<file path="config.mk">
export PLATFORM = ihp-sg13g2
export DESIGN_NAME = machine_seq_ctrl
export DESIGN_NICKNAME = d
export VERILOG_FILES = /design/src/rtl/machine_seq_pkg.sv /design/src/rtl/machine_phase_cnt.sv /design/src/rtl/machine_seq_ctrl.sv
export SDC_FILE = /design/constraint.sdc
export NUM_CORES = 1
export LEC_CHECK = 0
export BUFFER_PORTS_ARGS = -buffer_cell sg13g2_buf_2
export CAP_MARGIN = 10
export CORE_AREA = 17 17 80 83
export DETAILED_ROUTE_END_ITERATION = 8
export DIE_AREA = 0 0 97 100
export MAX_ROUTING_LAYER = Metal4
export PLACE_DENSITY = 0.45
export SYNTH_ARGS = -nofsm -noshare
export SYNTH_HDL_FRONTEND = slang
export SYNTH_SLANG_ARGS = --single-unit
</file>
<file path="constraint.sdc">
create_clock -name clk -period 1.1 [get_ports clk]
set_input_delay 0.165 -clock clk [delete_from_list [all_inputs] [get_ports clk]]
set_output_delay 0.165 -clock clk [all_outputs]
set_load 0.005 [all_outputs]
</file>
<file path="src/rtl/machine_seq_pkg.sv">
// rtl/machine_seq_pkg.sv - shared state encoding and defaults for the machine sequencer
package machine_seq_pkg;

   typedef enum logic [1:0] {
      ST_IDLE      = 2'd0,
      ST_RUN       = 2'd1,
      ST_HALT      = 2'd2,
      ST_STEP_WAIT = 2'd3
   } seq_state_e;

   localparam int DEF_NUM_PHASES = 8;

endpackage

</file>
<file path="src/rtl/machine_phase_cnt.sv">
// rtl/machine_phase_cnt.sv - modulo-NUM_PHASES phase counter with clear/increment and last flag
module machine_phase_cnt
   import machine_seq_pkg::*;
#(
   parameter int NUM_PHASES = DEF_NUM_PHASES,
   localparam int PH_W = $clog2(NUM_PHASES)
) (
   input  logic            clk,
   input  logic            rst,
   input  logic            clr,
   input  logic            inc,
   output logic [PH_W-1:0] count,
   output logic            last
);

   localparam logic [PH_W-1:0] LAST_PH = PH_W'(NUM_PHASES - 1);

   logic [PH_W-1:0] count_q;
   logic [PH_W-1:0] count_d;

   assign last  = (count_q == LAST_PH);
   assign count = count_q;

   always_comb begin
      count_d = count_q;
      if (clr) begin
         count_d = '0;
      end else if (inc) begin
         count_d = last ? '0 : count_q + 1'b1;
      end
   end

   always_ff @(posedge clk) begin
      if (!rst) begin
         count_q <= '0;
      end else begin
         count_q <= count_d;
      end
   end

endmodule

</file>
<file path="src/rtl/machine_seq_ctrl.sv">
// rtl/machine_seq_ctrl.sv - instruction phase sequencer with halt/resume and single-step
// Optional retired-instruction counter: MACHINE_SEQ_CTRL_INSTR_CNT_EN
module machine_seq_ctrl
   import machine_seq_pkg::*;
#(
   parameter int NUM_PHASES = DEF_NUM_PHASES,
   parameter int CNT_W      = 16,
   localparam int PH_W      = $clog2(NUM_PHASES)
) (
   input  logic             clk,
   input  logic             rst,
   input  logic             fetch,
   input  logic             halt,
   input  logic             resume,
   input  logic             step_mode,
   input  logic             step_req,
   output logic             ena,
   output logic [PH_W-1:0]  phase,
   output logic             phase_last,
   output logic [1:0]       state,
   output logic [CNT_W-1:0] instr_cnt
);

   seq_state_e      state_q;
   seq_state_e      state_d;
   logic            halt_pend_q;
   logic            halt_pend_d;
   logic [PH_W-1:0] ph_cnt;
   logic            ph_last;

   assign ena        = (state_q == ST_RUN);
   assign phase      = ena ? ph_cnt : '0;
   assign phase_last = ena & ph_last;
   assign state      = state_q;

   // Counter is held at zero outside RUN, so every entry into RUN starts at phase 0.
   machine_phase_cnt #(
      .NUM_PHASES (NUM_PHASES)
   ) u_phase_cnt (
      .clk   (clk),
      .rst   (rst),
      .clr   (!ena),
      .inc   (ena),
      .count (ph_cnt),
      .last  (ph_last)
   );

   always_comb begin
      state_d     = state_q;
      halt_pend_d = halt_pend_q;
      case (state_q)
         ST_IDLE: begin
            if (fetch) begin
               state_d = step_mode ? ST_STEP_WAIT : ST_RUN;
            end
         end
         ST_RUN: begin
            halt_pend_d = halt_pend_q | halt;
            if (ph_last) begin
               if (halt_pend_q || halt) begin
                  state_d     = ST_HALT;
                  halt_pend_d = 1'b0;
               end else if (step_mode) begin
                  state_d = ST_STEP_WAIT;
               end
            end
         end
         ST_HALT: begin
            halt_pend_d = 1'b0;
            if (resume) begin
               state_d = step_mode ? ST_STEP_WAIT : ST_RUN;
            end
         end
         ST_STEP_WAIT: begin
            if (step_req) begin
               state_d = ST_RUN;
            end
         end
         default: begin
            state_d     = ST_IDLE;
            halt_pend_d = 1'b0;
         end
      endcase
   end

   always_ff @(posedge clk) begin
      if (!rst) begin
         state_q     <= ST_IDLE;
         halt_pend_q <= 1'b0;
      end else begin
         state_q     <= state_d;
         halt_pend_q <= halt_pend_d;
      end
   end

`ifdef MACHINE_SEQ_CTRL_INSTR_CNT_EN
   logic [CNT_W-1:0] cnt_q;
   logic [CNT_W-1:0] cnt_d;

   always_comb begin
      cnt_d = cnt_q;
      if (phase_last) begin
         cnt_d = cnt_q + 1'b1;
      end
   end

   always_ff @(posedge clk) begin
      if (!rst) begin
         cnt_q <= '0;
      end else begin
         cnt_q <= cnt_d;
      end
   end

   assign instr_cnt = cnt_q;
`else
   assign instr_cnt = '0;
`endif

endmodule

</file>
Yosys cells after proc, flatten, opt, wreduce, memory -nomap -nowiden:

Cells that the tools add are included.

* flip-flop bits (word level): 6
* latch bits: 0
* memory bits (writable): 0
* ROM bits: 0
* bits of input ports: 7
* output and inout bits: 23
* memories: 0

* add/subtract/negate cells: 1
* multipliers: 0
* divide/modulo/power cells: 0
* magnitude comparators: 0
* equality and inequality tests: 9
* shift operators: 0
* muxes and demuxes: 12
* bitwise logic cells: 4
* reductions and logical operators: 5

Operators with widths (count)
* $mux 2: 7
* $pmux 2 s4: 1
* $ne 2x2->1 const B: 3
* $reduce_and 5->1: 1
* $eq 2x2->1 const B: 2
* $add 3x1->3 const B: 1
* $eq 3x3->1 const B: 1
* $mux 3: 1
* $ne 3x2->1 const B: 1
* $reduce_or 3->1: 1
* $eq 2x1->1 const B: 1
* $logic_not 2->1: 1
* $mux 1: 2
* $ne 2x1->1 const B: 1
* $not 1->1: 2
* $pmux 1 s2: 1
* $reduce_bool 2->1: 1
* $and 1x1->1: 1
* $logic_or 1x1->1: 1
* $or 1x1->1: 1

Depth between registers and ports, before layout:

Gate-level depths: netlist of run 1.

* depth in word-level cells: 4
* mapped depth: 4
* gate-level depth less buffers: 4

Cells and area by module:

A second synthesis of run 1 with hierarchy kept.

* cell total of the unflattened synthesis: 60
* area total of the unflattened synthesis: 787.4 µm²

By module, submodules not included
* machine_seq_ctrl: instances 1, cells an instance 46, area an instance 529.8 µm², seq. area each 147.0 µm²
* machine_phase_cnt: instances 1, cells an instance 14, area an instance 257.6 µm², seq. area each 147.0 µm²

Worst setup path before layout of run 1:

Ideal clock, no wire load.

* path type: register to register
* from: register state_q[0] (netlist: state[0])
* to: register halt_pend_q
* setup time: 116 ps
* data arrival time: 617 ps
* path slack: 367 ps
* stages on the path, launching flop included: 5
* cell sequence: dfrbpq_1 > nor2b_2 > nand3_1 > o21ai_1 > and2_1

* longest elaborated chain between the ends: 2

Ends and longest elaborated chain
* from (decl): line machine_seq_ctrl.sv:24 `seq_state_e state_q;`
* from (signal assigned): line machine_seq_ctrl.sv:91 `state_q <= state_d;`
* $eq 2x1->1 *
* via ena: line machine_seq_ctrl.sv:17 `output logic ena,`
* $pmux 1 s2 or $reduce_bool 2->1 (tied branches)
* to (signal assigned): line machine_seq_ctrl.sv:92 `halt_pend_q <= halt_pend_d;`
* to (decl): line machine_seq_ctrl.sv:26 `logic halt_pend_q;`

Mark *: on every way through the listed nets, which the timed path passes. The rest lies on a longest branch.
A chain may end at the register's enable or synchronous reset.

Worst setup path after layout of run 1:

* from: register state_q[0] (netlist: state[0])
* to: output port phase[0]

* longest elaborated chain between the ends: 2

Ends and longest elaborated chain
* $eq 2x1->1: line machine_seq_ctrl.sv:31 `assign ena = (state_q == ST_RUN);`
* $mux 3: line machine_seq_ctrl.sv:32 `assign phase = ena ? ph_cnt : '0;`
* to (decl): line machine_seq_ctrl.sv:18 `output logic [PH_W-1:0] phase,`

Every way passes these cells.

==> impl_metrics.csv, run 1 <==
group,metric,value,unit
run_status,status,"finished clean",
drt,drt_pre_antenna_iters,4,
global_routing,grt_pass1_wl,2230,um
timing,slew_viol_final,0,
drt,drt_iter0_drc,14,
critical_path,worst_setup_path_end_kind,"output pin",
placement,dpl.hpwl,1330,um
power_and_ir_drop,power.density,543,nW/um^2
synthesis,synth_top_cell_by_area,"dfrbpq_1",
synthesis,synth_simple_gate_area_frac,0.244,
finish,seqCellArea,294,sq um
clock_network,clockRootBuffer,"buf_2",
critical_path,start_kind,"register",
timing,final.period_utilization,0.867,
drt,vias,312,
timing,hold_viol,0,
finish,fin_util,0.234,
drt,drc,0,
synthesis,syn_inst,54,
timing,finClkSkew,0.00263,ns
clock_network,cts_sinks,6,
finish,multi_input_area,272,sq um
floorplanning,core_area,3770,sq um
floorplanning,fp.dieH,100,um
floorplanning,io-pin-count,30,
timing,relSlewSlack,0.941,
synthesis,ys_seq_area_frac,0.415,
placement,dpl.cell_count,71,
placement,numPortBuffers,13,
synthesis,synth_comb_area_leader,"simple AND/OR/NAND/NOR gates",
global_routing,grt_max_degree,8,
critical_path,cp_slowest_cell,"dfrbpq_1",
timing,whs,0.188,ns
floorplanning,std_cell_rows,16,
power_and_ir_drop,power_leakage,182,nW
critical_path,required,0.94,ns
timing,rsz0062_at_grt,"false",
timing,min_period,0.954,ns
synthesis,muxShareOfSynthArea,0,
critical_path,worst-path-max-fanout,7,
synthesis,synth_warnings,1,
floorplanning,dieArea,9700,sq um
synthesis,synth_top_area_frac,0.415,
finish,drive_above_1_share,0.243,
drt,wire_per_inst,20.2,um
critical_path,cp.arrival,0.79,ns
critical_path,worstPathCellList,"nor2b_2 -> and2_1 -> buf_2",
synthesis,synth-seq-cells,6,
synthesis,synth_compound_area_frac,0.100,
global_routing,antenna_found_initial,0,
finish,fillers,276,
timing,worst_slew_pin_slew,0.148,ns
flow_run,maxCapViolCount,0,
hold_path,hold_path_class,"in -> reg",
timing,drv_fanout,0,
clock_network,cts_resized,0,
global_routing,grt.overflow.total,0,
clock_network,cts_tree,"built",
floorplanning,nWellTaps,0,
critical_path,max_stage_delay,0.25,ns
drt,ant_nets,0,
finish,fin_nets,83,
synthesis,syn_area,708,sq um
synthesis,yosys-top-cells-area,"dfrbpq_1 42%, buf_1 16%, and2_1 5.1%",
clock_network,post-cts-setup-buffer-count,0,
drt,vias_per_cell,4.22,
clock_network,ctsHoldBuffers,0,
power_and_ir_drop,p_total,0.000478,W
drt,wirelength,1490,um
synthesis,synth_xor_area_frac,0.0410,
floorplanning,die_width,97,um
timing,tns,0,ns
clock_network,clk_latency,0.14,ns
clock_network,cts_buffer_depth,2,
timing,fmax,1.05,GHz
synthesis,avgSynthCellArea,13.1,sq um
global_routing,grt_usage,0.0335,
synthesis,synth_cell_types,19,
clock_network,numCtsBuffers,3,
finish,areaGrowthSynthToFinish,24.6,%
finish,diodes,0,
critical_path,path_class,"reg -> out",
timing,setup_viol,0,
finish,finalNonFillerCells,74,
power_and_ir_drop,vdd_drop_max,2.89,mV
floorplanning,floorplan.initialDensity,0.187,
clock_network,clkTransAtPathRegs,0.04,ns
placement,gp_congestion,0.578,
global_routing,first_global_vias,331,
clock_network,ctsHtreeMaxLevel,1,
==> final timing paths <==
kind                                   start                         endpoint  slack (ns)  cells past startpoint
max                    state[0]$_SDFFE_PN0P_                         phase[0]        0.15                      3
max reg2reg            state[0]$_SDFFE_PN0P_         halt_pend_q$_SDFFE_PN0P_        0.28                      4
min reg2reg  u_phase_cnt.count[0]$_SDFF_PP0_  u_phase_cnt.count[0]$_SDFF_PP0_        0.31                      1
min                                      rst         halt_pend_q$_SDFFE_PN0P_        0.19                      2
==> cell type report <==
| cell class | instances | share of cell area |
|---|---|---|
| multi-input cells | 28 | 0.309 |
| tie cells | 22 | 0.181 |
| clock buffers | 3 | 0.0309 |
| repair buffers | 13 | 0.134 |
| flip-flops and latches | 6 | 0.333 |
| inverters | 2 | 0.0123 |
==> Yosys cell counts <==
cell,count
tiehi,1
nor2b_2,1
xor2_1,1
and2_1,4
or2_1,2
nor3_2,1
nor2_1,4
a21oi_1,1
dfrbpq_1,6
o21ai_1,4
tielo,1
a22oi_1,1
nand2b_1,3
nand2_1,2
xnor2_1,1
a221oi_1,1
nand3_1,2
buf_1,16
inv_1,2
==> power breakdown <==
| group | switching (W) | internal (W) |
|---|---|---|
| sequential | 0.0000114 | 0.000311 |
| clock | 0.0000443 | 0.0000534 |
| combinational | 0.0000320 | 0.0000263 |
==> per-stage QoR <==
step,worst slack [ns],area (sq um)
floorplan,0.367,853
global placement,0.289,855
detailed placement,0.293,855
CTS,0.138,882
global route,0.0797,882
finish,0.146,882
==> placed cells by master (no fill, tap or decap) <==
| cell | synthesis | layout |
|---|---|---|
| and2_1 | 4 | 4 |
| nand3_1 | 2 | 2 |
| xor2_1 | 1 | 1 |
| tiehi | 1 | 6 |
| a21oi_1 | 1 | 1 |
| nand2b_1 | 3 | 3 |
| nand2_1 | 2 | 2 |
| nor3_2 | 1 | 1 |
| xnor2_1 | 1 | 1 |
| dfrbpq_1 | 6 | 6 |
| tielo | 1 | 16 |
| inv_1 | 2 | 2 |
| nor2b_2 | 1 | 1 |
| a221oi_1 | 1 | 1 |
| o21ai_1 | 4 | 4 |
| buf_2 | 0 | 16 |
| or2_1 | 2 | 2 |
| nor2_1 | 4 | 4 |
| a22oi_1 | 1 | 1 |
==> metal layers <==
layer   global-route usage  wire length, um
Metal5                   -                0
Metal4                   0               39
Metal3              0.0281              463
Metal2              0.0746              990
==> flip-flops by register name, summed over array words and instances (netlist names) <==
register / count
halt_pend_q: 1
state: 2
u_phase_cnt.count: 3
==> worst max-delay path, delay by kind of cell, from the launching register on <==
family,cells,cell delay (ns)
flip-flops,1,0.25
buffers and inverters,1,0.07
AND/OR/NAND/NOR,2,0.32
==> cell families (layout without fill, tap and decap cells) <==
| family | count (synthesis) | count (layout) |
|---|---|---|
| other | 2 | 22 |
| buffers and inverters | 18 | 18 |
| AOI/OAI and AO/OA | 7 | 7 |
| xor gates and xnor gates | 2 | 2 |
| and+or+nand+nor | 19 | 19 |
| DFF | 6 | 6 |
Power figures use the tool's default switching activity.
==> inputs of run 2 (changes only) <==
--- a/config.mk
+++ b/config.mk
@@ -7,11 +7,13 @@
 export LEC_CHECK = 0
 export BUFFER_PORTS_ARGS = -buffer_cell sg13g2_buf_2
 export CAP_MARGIN = 10
+export CELL_PAD_IN_SITES_DETAIL_PLACEMENT = 2
+export CELL_PAD_IN_SITES_GLOBAL_PLACEMENT = 2
 export CORE_AREA = 17 17 80 83
 export DETAILED_ROUTE_END_ITERATION = 8
 export DIE_AREA = 0 0 97 100
 export MAX_ROUTING_LAYER = Metal4
-export PLACE_DENSITY = 0.45
+export PLACE_DENSITY = 0.7
 export SYNTH_ARGS = -nofsm -noshare
 export SYNTH_HDL_FRONTEND = slang
 export SYNTH_SLANG_ARGS = --single-unit
==> impl_metrics.csv, run 2 (same netlist as run 1, synthesis figures left out) <==
group,metric,value,unit
floorplanning,fp.dieH,100,um
finish,areaGrowthSynthToFinish,24.6,%
timing,final.period_utilization,0.869,
finish,drive_above_1_share,0.243,
placement,gp_congestion,0.582,
clock_network,cts_resized,0,
placement,numPortBuffers,13,
run_status,status,"finished clean",
clock_network,ctsHoldBuffers,0,
drt,drc,0,
clock_network,clockRootBuffer,"buf_2",
timing,drv_fanout,0,
global_routing,grt_pass1_wl,2750,um
drt,drt_iter0_drc,30,
floorplanning,nWellTaps,0,
finish,seqCellArea,294,sq um
clock_network,numCtsBuffers,3,
critical_path,worst_setup_path_end_kind,"output pin",
power_and_ir_drop,pwr-share-seq,0.667,
drt,vias,322,
timing,relSlewSlack,0.941,
global_routing,antenna_found_initial,0,
hold_path,hold_path_class,"in -> reg",
drt,wirelength,1730,um
global_routing,grt_usage,0.0390,
placement,pre_cts_ws,0.264,ns
power_and_ir_drop,power.density,548,nW/um^2
floorplanning,floorplan.initialDensity,0.187,
critical_path,required,0.94,ns
clock_network,clkTransAtPathRegs,0.04,ns
timing,worst_slew_pin_slew,0.149,ns
global_routing,first_global_vias,375,
timing,hold_viol,0,
critical_path,start_kind,"register",
floorplanning,std_cell_rows,16,
floorplanning,core_area,3770,sq um
finish,multi_input_area,272,sq um
finish,fillers,295,
power_and_ir_drop,clock_power_share,0.208,
timing,min_period,0.956,ns
critical_path,cp.arrival,0.79,ns
critical_path,path_class,"reg -> out",
power_and_ir_drop,vdd_drop_max,3.30,mV
power_and_ir_drop,switching_share,0.191,
placement,dpl.hpwl,1540,um
power_and_ir_drop,p_total,0.000483,W
timing,setup_viol,0,
timing,slew_viol_final,0,
clock_network,cts_buffer_depth,2,
global_routing,grt_max_degree,8,
timing,fmax,1.05,GHz
critical_path,worst-path-max-fanout,7,
power_and_ir_drop,power_leakage,178,nW
power_and_ir_drop,power_frac_comb,0.125,
clock_network,clk_latency,0.14,ns
placement,dpl.cell_count,71,
drt,vias_per_cell,4.35,
drt,drt_pre_antenna_iters,4,
finish,largest_reg_flops,3,
drt,wire_per_inst,23.4,um
timing,setup_slack,0.144,ns
drt,ant_nets,0,
global_routing,grt.overflow.total,0,
finish,final_cell_mix,"16 x tielo, 16 x buf_2, 6 x dfrbpq_1, 6 x tiehi",
power_and_ir_drop,p_sw,0.0000925,W
power_and_ir_drop,power.internal,0.000391,W
flow_run,maxCapViolCount,0,
finish,finalNonFillerCells,74,
floorplanning,io-pin-count,30,
floorplanning,dieArea,9700,sq um
finish,fin_nets,83,
clock_network,cts_tree,"built",
floorplanning,die_width,97,um
clock_network,post-cts-setup-buffer-count,0,
timing,rsz0062_at_grt,"false",
clock_network,cts_sinks,6,
clock_network,ctsHtreeMaxLevel,1,
timing,tns,0,ns
timing,finClkSkew,0.00273,ns
finish,diodes,0,
## run 2: power groups by stage
stage / clock network, W / registers, W / logic (W)
after CTS: 0.000104 / 0.000323 / 0.0000590
final: 0.000100 / 0.000323 / 0.0000603
after global placement: 0 / 0.000325 / 0.0000577
after floorplan: 0 / 0.000323 / 0.0000449
after detailed placement: 0 / 0.000326 / 0.0000587
after global routing: 0.000117 / 0.000324 / 0.0000717
## run 2: final cells by class
type / instances / share of cell area
tie: 22 / 0.181
inverter: 2 / 0.0123
multi-input combinational: 28 / 0.309
sequential: 6 / 0.333
timing repair buffer: 13 / 0.134
clock buffer: 3 / 0.0309
## run 2: metal layers
layer   part of all wire  wire length [um]  vias to the layer above  GRT usage
Metal4                 0                 0                        0          0
Metal3              0.44               755                        0     0.0372
Metal5                 0                 0                        -          -
Metal1                 -                 -                      181          -
Metal2              0.56               975                      141     0.0804
## run 2: path summary, 6_finish.rpt
| path | start | to | slack [ns] | depth (start not counted) |
|---|---|---|---|---|
| max | state[0]$_SDFFE_PN0P_ | phase[0] | 0.14 | 3 |
| min | rst | halt_pend_q$_SDFFE_PN0P_ | 0.20 | 2 |
| max reg2reg | state[0]$_SDFFE_PN0P_ | halt_pend_q$_SDFFE_PN0P_ | 0.27 | 4 |
| min reg2reg | u_phase_cnt.count[0]$_SDFF_PP0_ | u_phase_cnt.count[0]$_SDFF_PP0_ | 0.32 | 1 |
## run 2: per-stage QoR
| step | util | hold slack (ns) | area, sq um |
|---|---|---|---|
| after floorplan | - | 0.252 | 853 |
| after global placement | 0.226 | 0.297 | 855 |
| after detailed placement | 0.226 | 0.316 | 855 |
| after CTS | 0.234 | 0.194 | 882 |
| after global routing | 0.234 | 0.184 | 882 |
| final | 0.234 | 0.197 | 882 |
## run 2: worst max-delay path, cell delays in order, from the launching register on
cell      delay (ns)
dfrbpq_1        0.25
nor2b_2         0.20
and2_1          0.12
buf_2           0.07
==> inputs of run 3 (changes only) <==
==> constraint.sdc (replaced) <==
create_clock -name clk -period 1.2 [get_ports clk]
set_input_delay 0.18 -clock clk [delete_from_list [all_inputs] [get_ports clk]]
set_output_delay 0.18 -clock clk [all_outputs]
set_load 0.005 [all_outputs]
==> impl_metrics.csv, run 3 (same netlist as run 1, synthesis figures left out) <==
group,metric,value,unit
run_status,status,"finished clean",
global_routing,grt_max_degree,8,
critical_path,r2r_setup_slack,0.38,ns
global_routing,antenna_found_initial,0,
drt,wire_per_inst,23.4,um
finish,final_cell_mix,"16 x tielo, 16 x buf_2, 6 x dfrbpq_1, 6 x tiehi",
timing,rsz0062_at_grt,"false",
floorplanning,io-pin-count,30,
drt,vias,332,
timing,worst_slew_pin_slew,0.161,ns
drt,metal2_length,946,um
clock_network,cts_resized,0,
drt,wl_metal4,8,um
floorplanning,nWellTaps,0,
clock_network,ctsHtreeMaxLevel,1,
hold_path,min-delay-start,"rst",
hold_path,min_to,"halt_pend_q$_SDFFE_PN0P_",
timing,slew_viol_final,0,
critical_path,start_kind,"register",
timing,min_period,0.980,ns
timing,fmax,1.02,GHz
finish,areaGrowthSynthToFinish,24.6,%
finish,fillers,293,
clock_network,cts_tree,"built",
critical_path,r2r-end,"halt_pend_q$_SDFFE_PN0P_",
critical_path,cp.arrival,0.80,ns
timing,tns,0,ns
timing,hold_viol,0,
drt,wirelength,1730,um
global_routing,grt_pass1_wl,2620,um
power_and_ir_drop,vdd_drop_max,2.48,mV
drt,drt_iter0_drc,25,
placement,dpl.hpwl,1490,um
timing,final.period_utilization,0.817,
finish,fin_util,0.234,
critical_path,path_class,"reg -> out",
clock_network,post-cts-setup-buffer-count,0,
hold_path,hold_depth,2,
timing,setup_viol,0,
clock_network,clk_latency,0.15,ns
timing,drv_fanout,0,
flow_run,maxCapViolCount,0,
placement,gp_congestion,0.581,
critical_path,worst_setup_path_end_kind,"output pin",
global_routing,grt.overflow.total,0,
power_and_ir_drop,power_leakage,178,nW
critical_path,worst-path-max-fanout,5,
timing,finClkSkew,0.00149,ns
clock_network,ctsHoldBuffers,0,
clock_network,numCtsBuffers,3,
floorplanning,core_area,3770,sq um
critical_path,required,1.02,ns
finish,drive_above_1_share,0.243,
floorplanning,fp.dieH,100,um
drt,drc,0,
clock_network,cts_buffer_depth,2,
critical_path,timing.rr.start,"u_phase_cnt.count[0]$_SDFF_PP0_",
floorplanning,std_cell_rows,16,
drt,ant_nets,0,
global_routing,grt_usage,0.0377,
floorplanning,floorplan.initialDensity,0.187,
drt,routed.top_layer,"Metal4",
timing,relSlewSlack,0.936,
critical_path,reg2reg_depth,4,
drt,drt_pre_antenna_iters,2,
clock_network,clockRootBuffer,"buf_2",
clock_network,cts_sinks,6,
finish,diodes,0,
clock_network,clkTransAtPathRegs,0.04,ns
drt,vias_per_cell,4.49,
placement,numPortBuffers,13,
finish,largest_reg_flops,3,
floorplanning,dieArea,9700,sq um
drt,route.metal3.wl,778,um
power_and_ir_drop,power.density,510,nW/um^2
hold_path,hold_path_class,"in -> reg",
finish,fin_nets,83,
global_routing,first_global_vias,373,
floorplanning,die_width,97,um
## run 3: cell counts in the layout (fill, tap and decap cells not counted)
No cell type changed its count.
## run 3: layout make-up
type	count	area, sq um	area share
clock buffers	3	27.2	0.0309
flip-flops and latches	6	294	0.333
inverters	2	10.9	0.0123
multi-input cells	28	272	0.309
repair buffers	13	118	0.134
tie cells	22	160	0.181
## run 3: per-stage QoR
step	instance area, sq um	total power (W)	worst slack [ns]	hold slack (ns)	instances
2_1_floorplan	853	0.000337	0.467	0.267	74
3_3_place_gp	855	0.000351	0.393	0.296	71
3_5_place_dp	855	0.000352	0.384	0.308	71
4_1_cts	882	0.000451	0.211	0.205	74
5_1_grt	882	0.000472	0.126	0.204	74
6_report	882	0.000450	0.220	0.202	74
## run 3: how the worst max path moves through the flow
stage / from / to / slack [ns] / cells past startpoint
final: u_phase_cnt.count[0]$_SDFF_PP0_ / phase_last / 0.22 / 3
after global routing: u_phase_cnt.count[0]$_SDFF_PP0_ / phase_last / 0.13 / 3
after CTS: u_phase_cnt.count[0]$_SDFF_PP0_ / phase_last / 0.21 / 3
after detailed placement: u_phase_cnt.count[0]$_SDFF_PP0_ / phase_last / 0.38 / 3
after global placement: state[0]$_SDFFE_PN0P_ / phase[0] / 0.39 / 3
after floorplan: state[0]$_SDFFE_PN0P_ / halt_pend_q$_SDFFE_PN0P_ / 0.47 / 4
## run 3: worst max-delay path, stage by stage (launching register included)
cell and delay, ns:
dfrbpq_1 0.23, nand3_1 0.13, nor3_2 0.16, buf_2 0.13
## run 3: routing by layer
layer	global-route usage	vias to the layer above
Metal1	-	179
Metal2	0.0703	151
Metal3	0.0414	2
Metal4	0	0
Metal5	-	-
## run 3: where the power goes
part,switching (W),internal (W)
Clock,0.0000503,0.0000492
Sequential,0.0000106,0.000285
Combinational,0.0000308,0.0000241
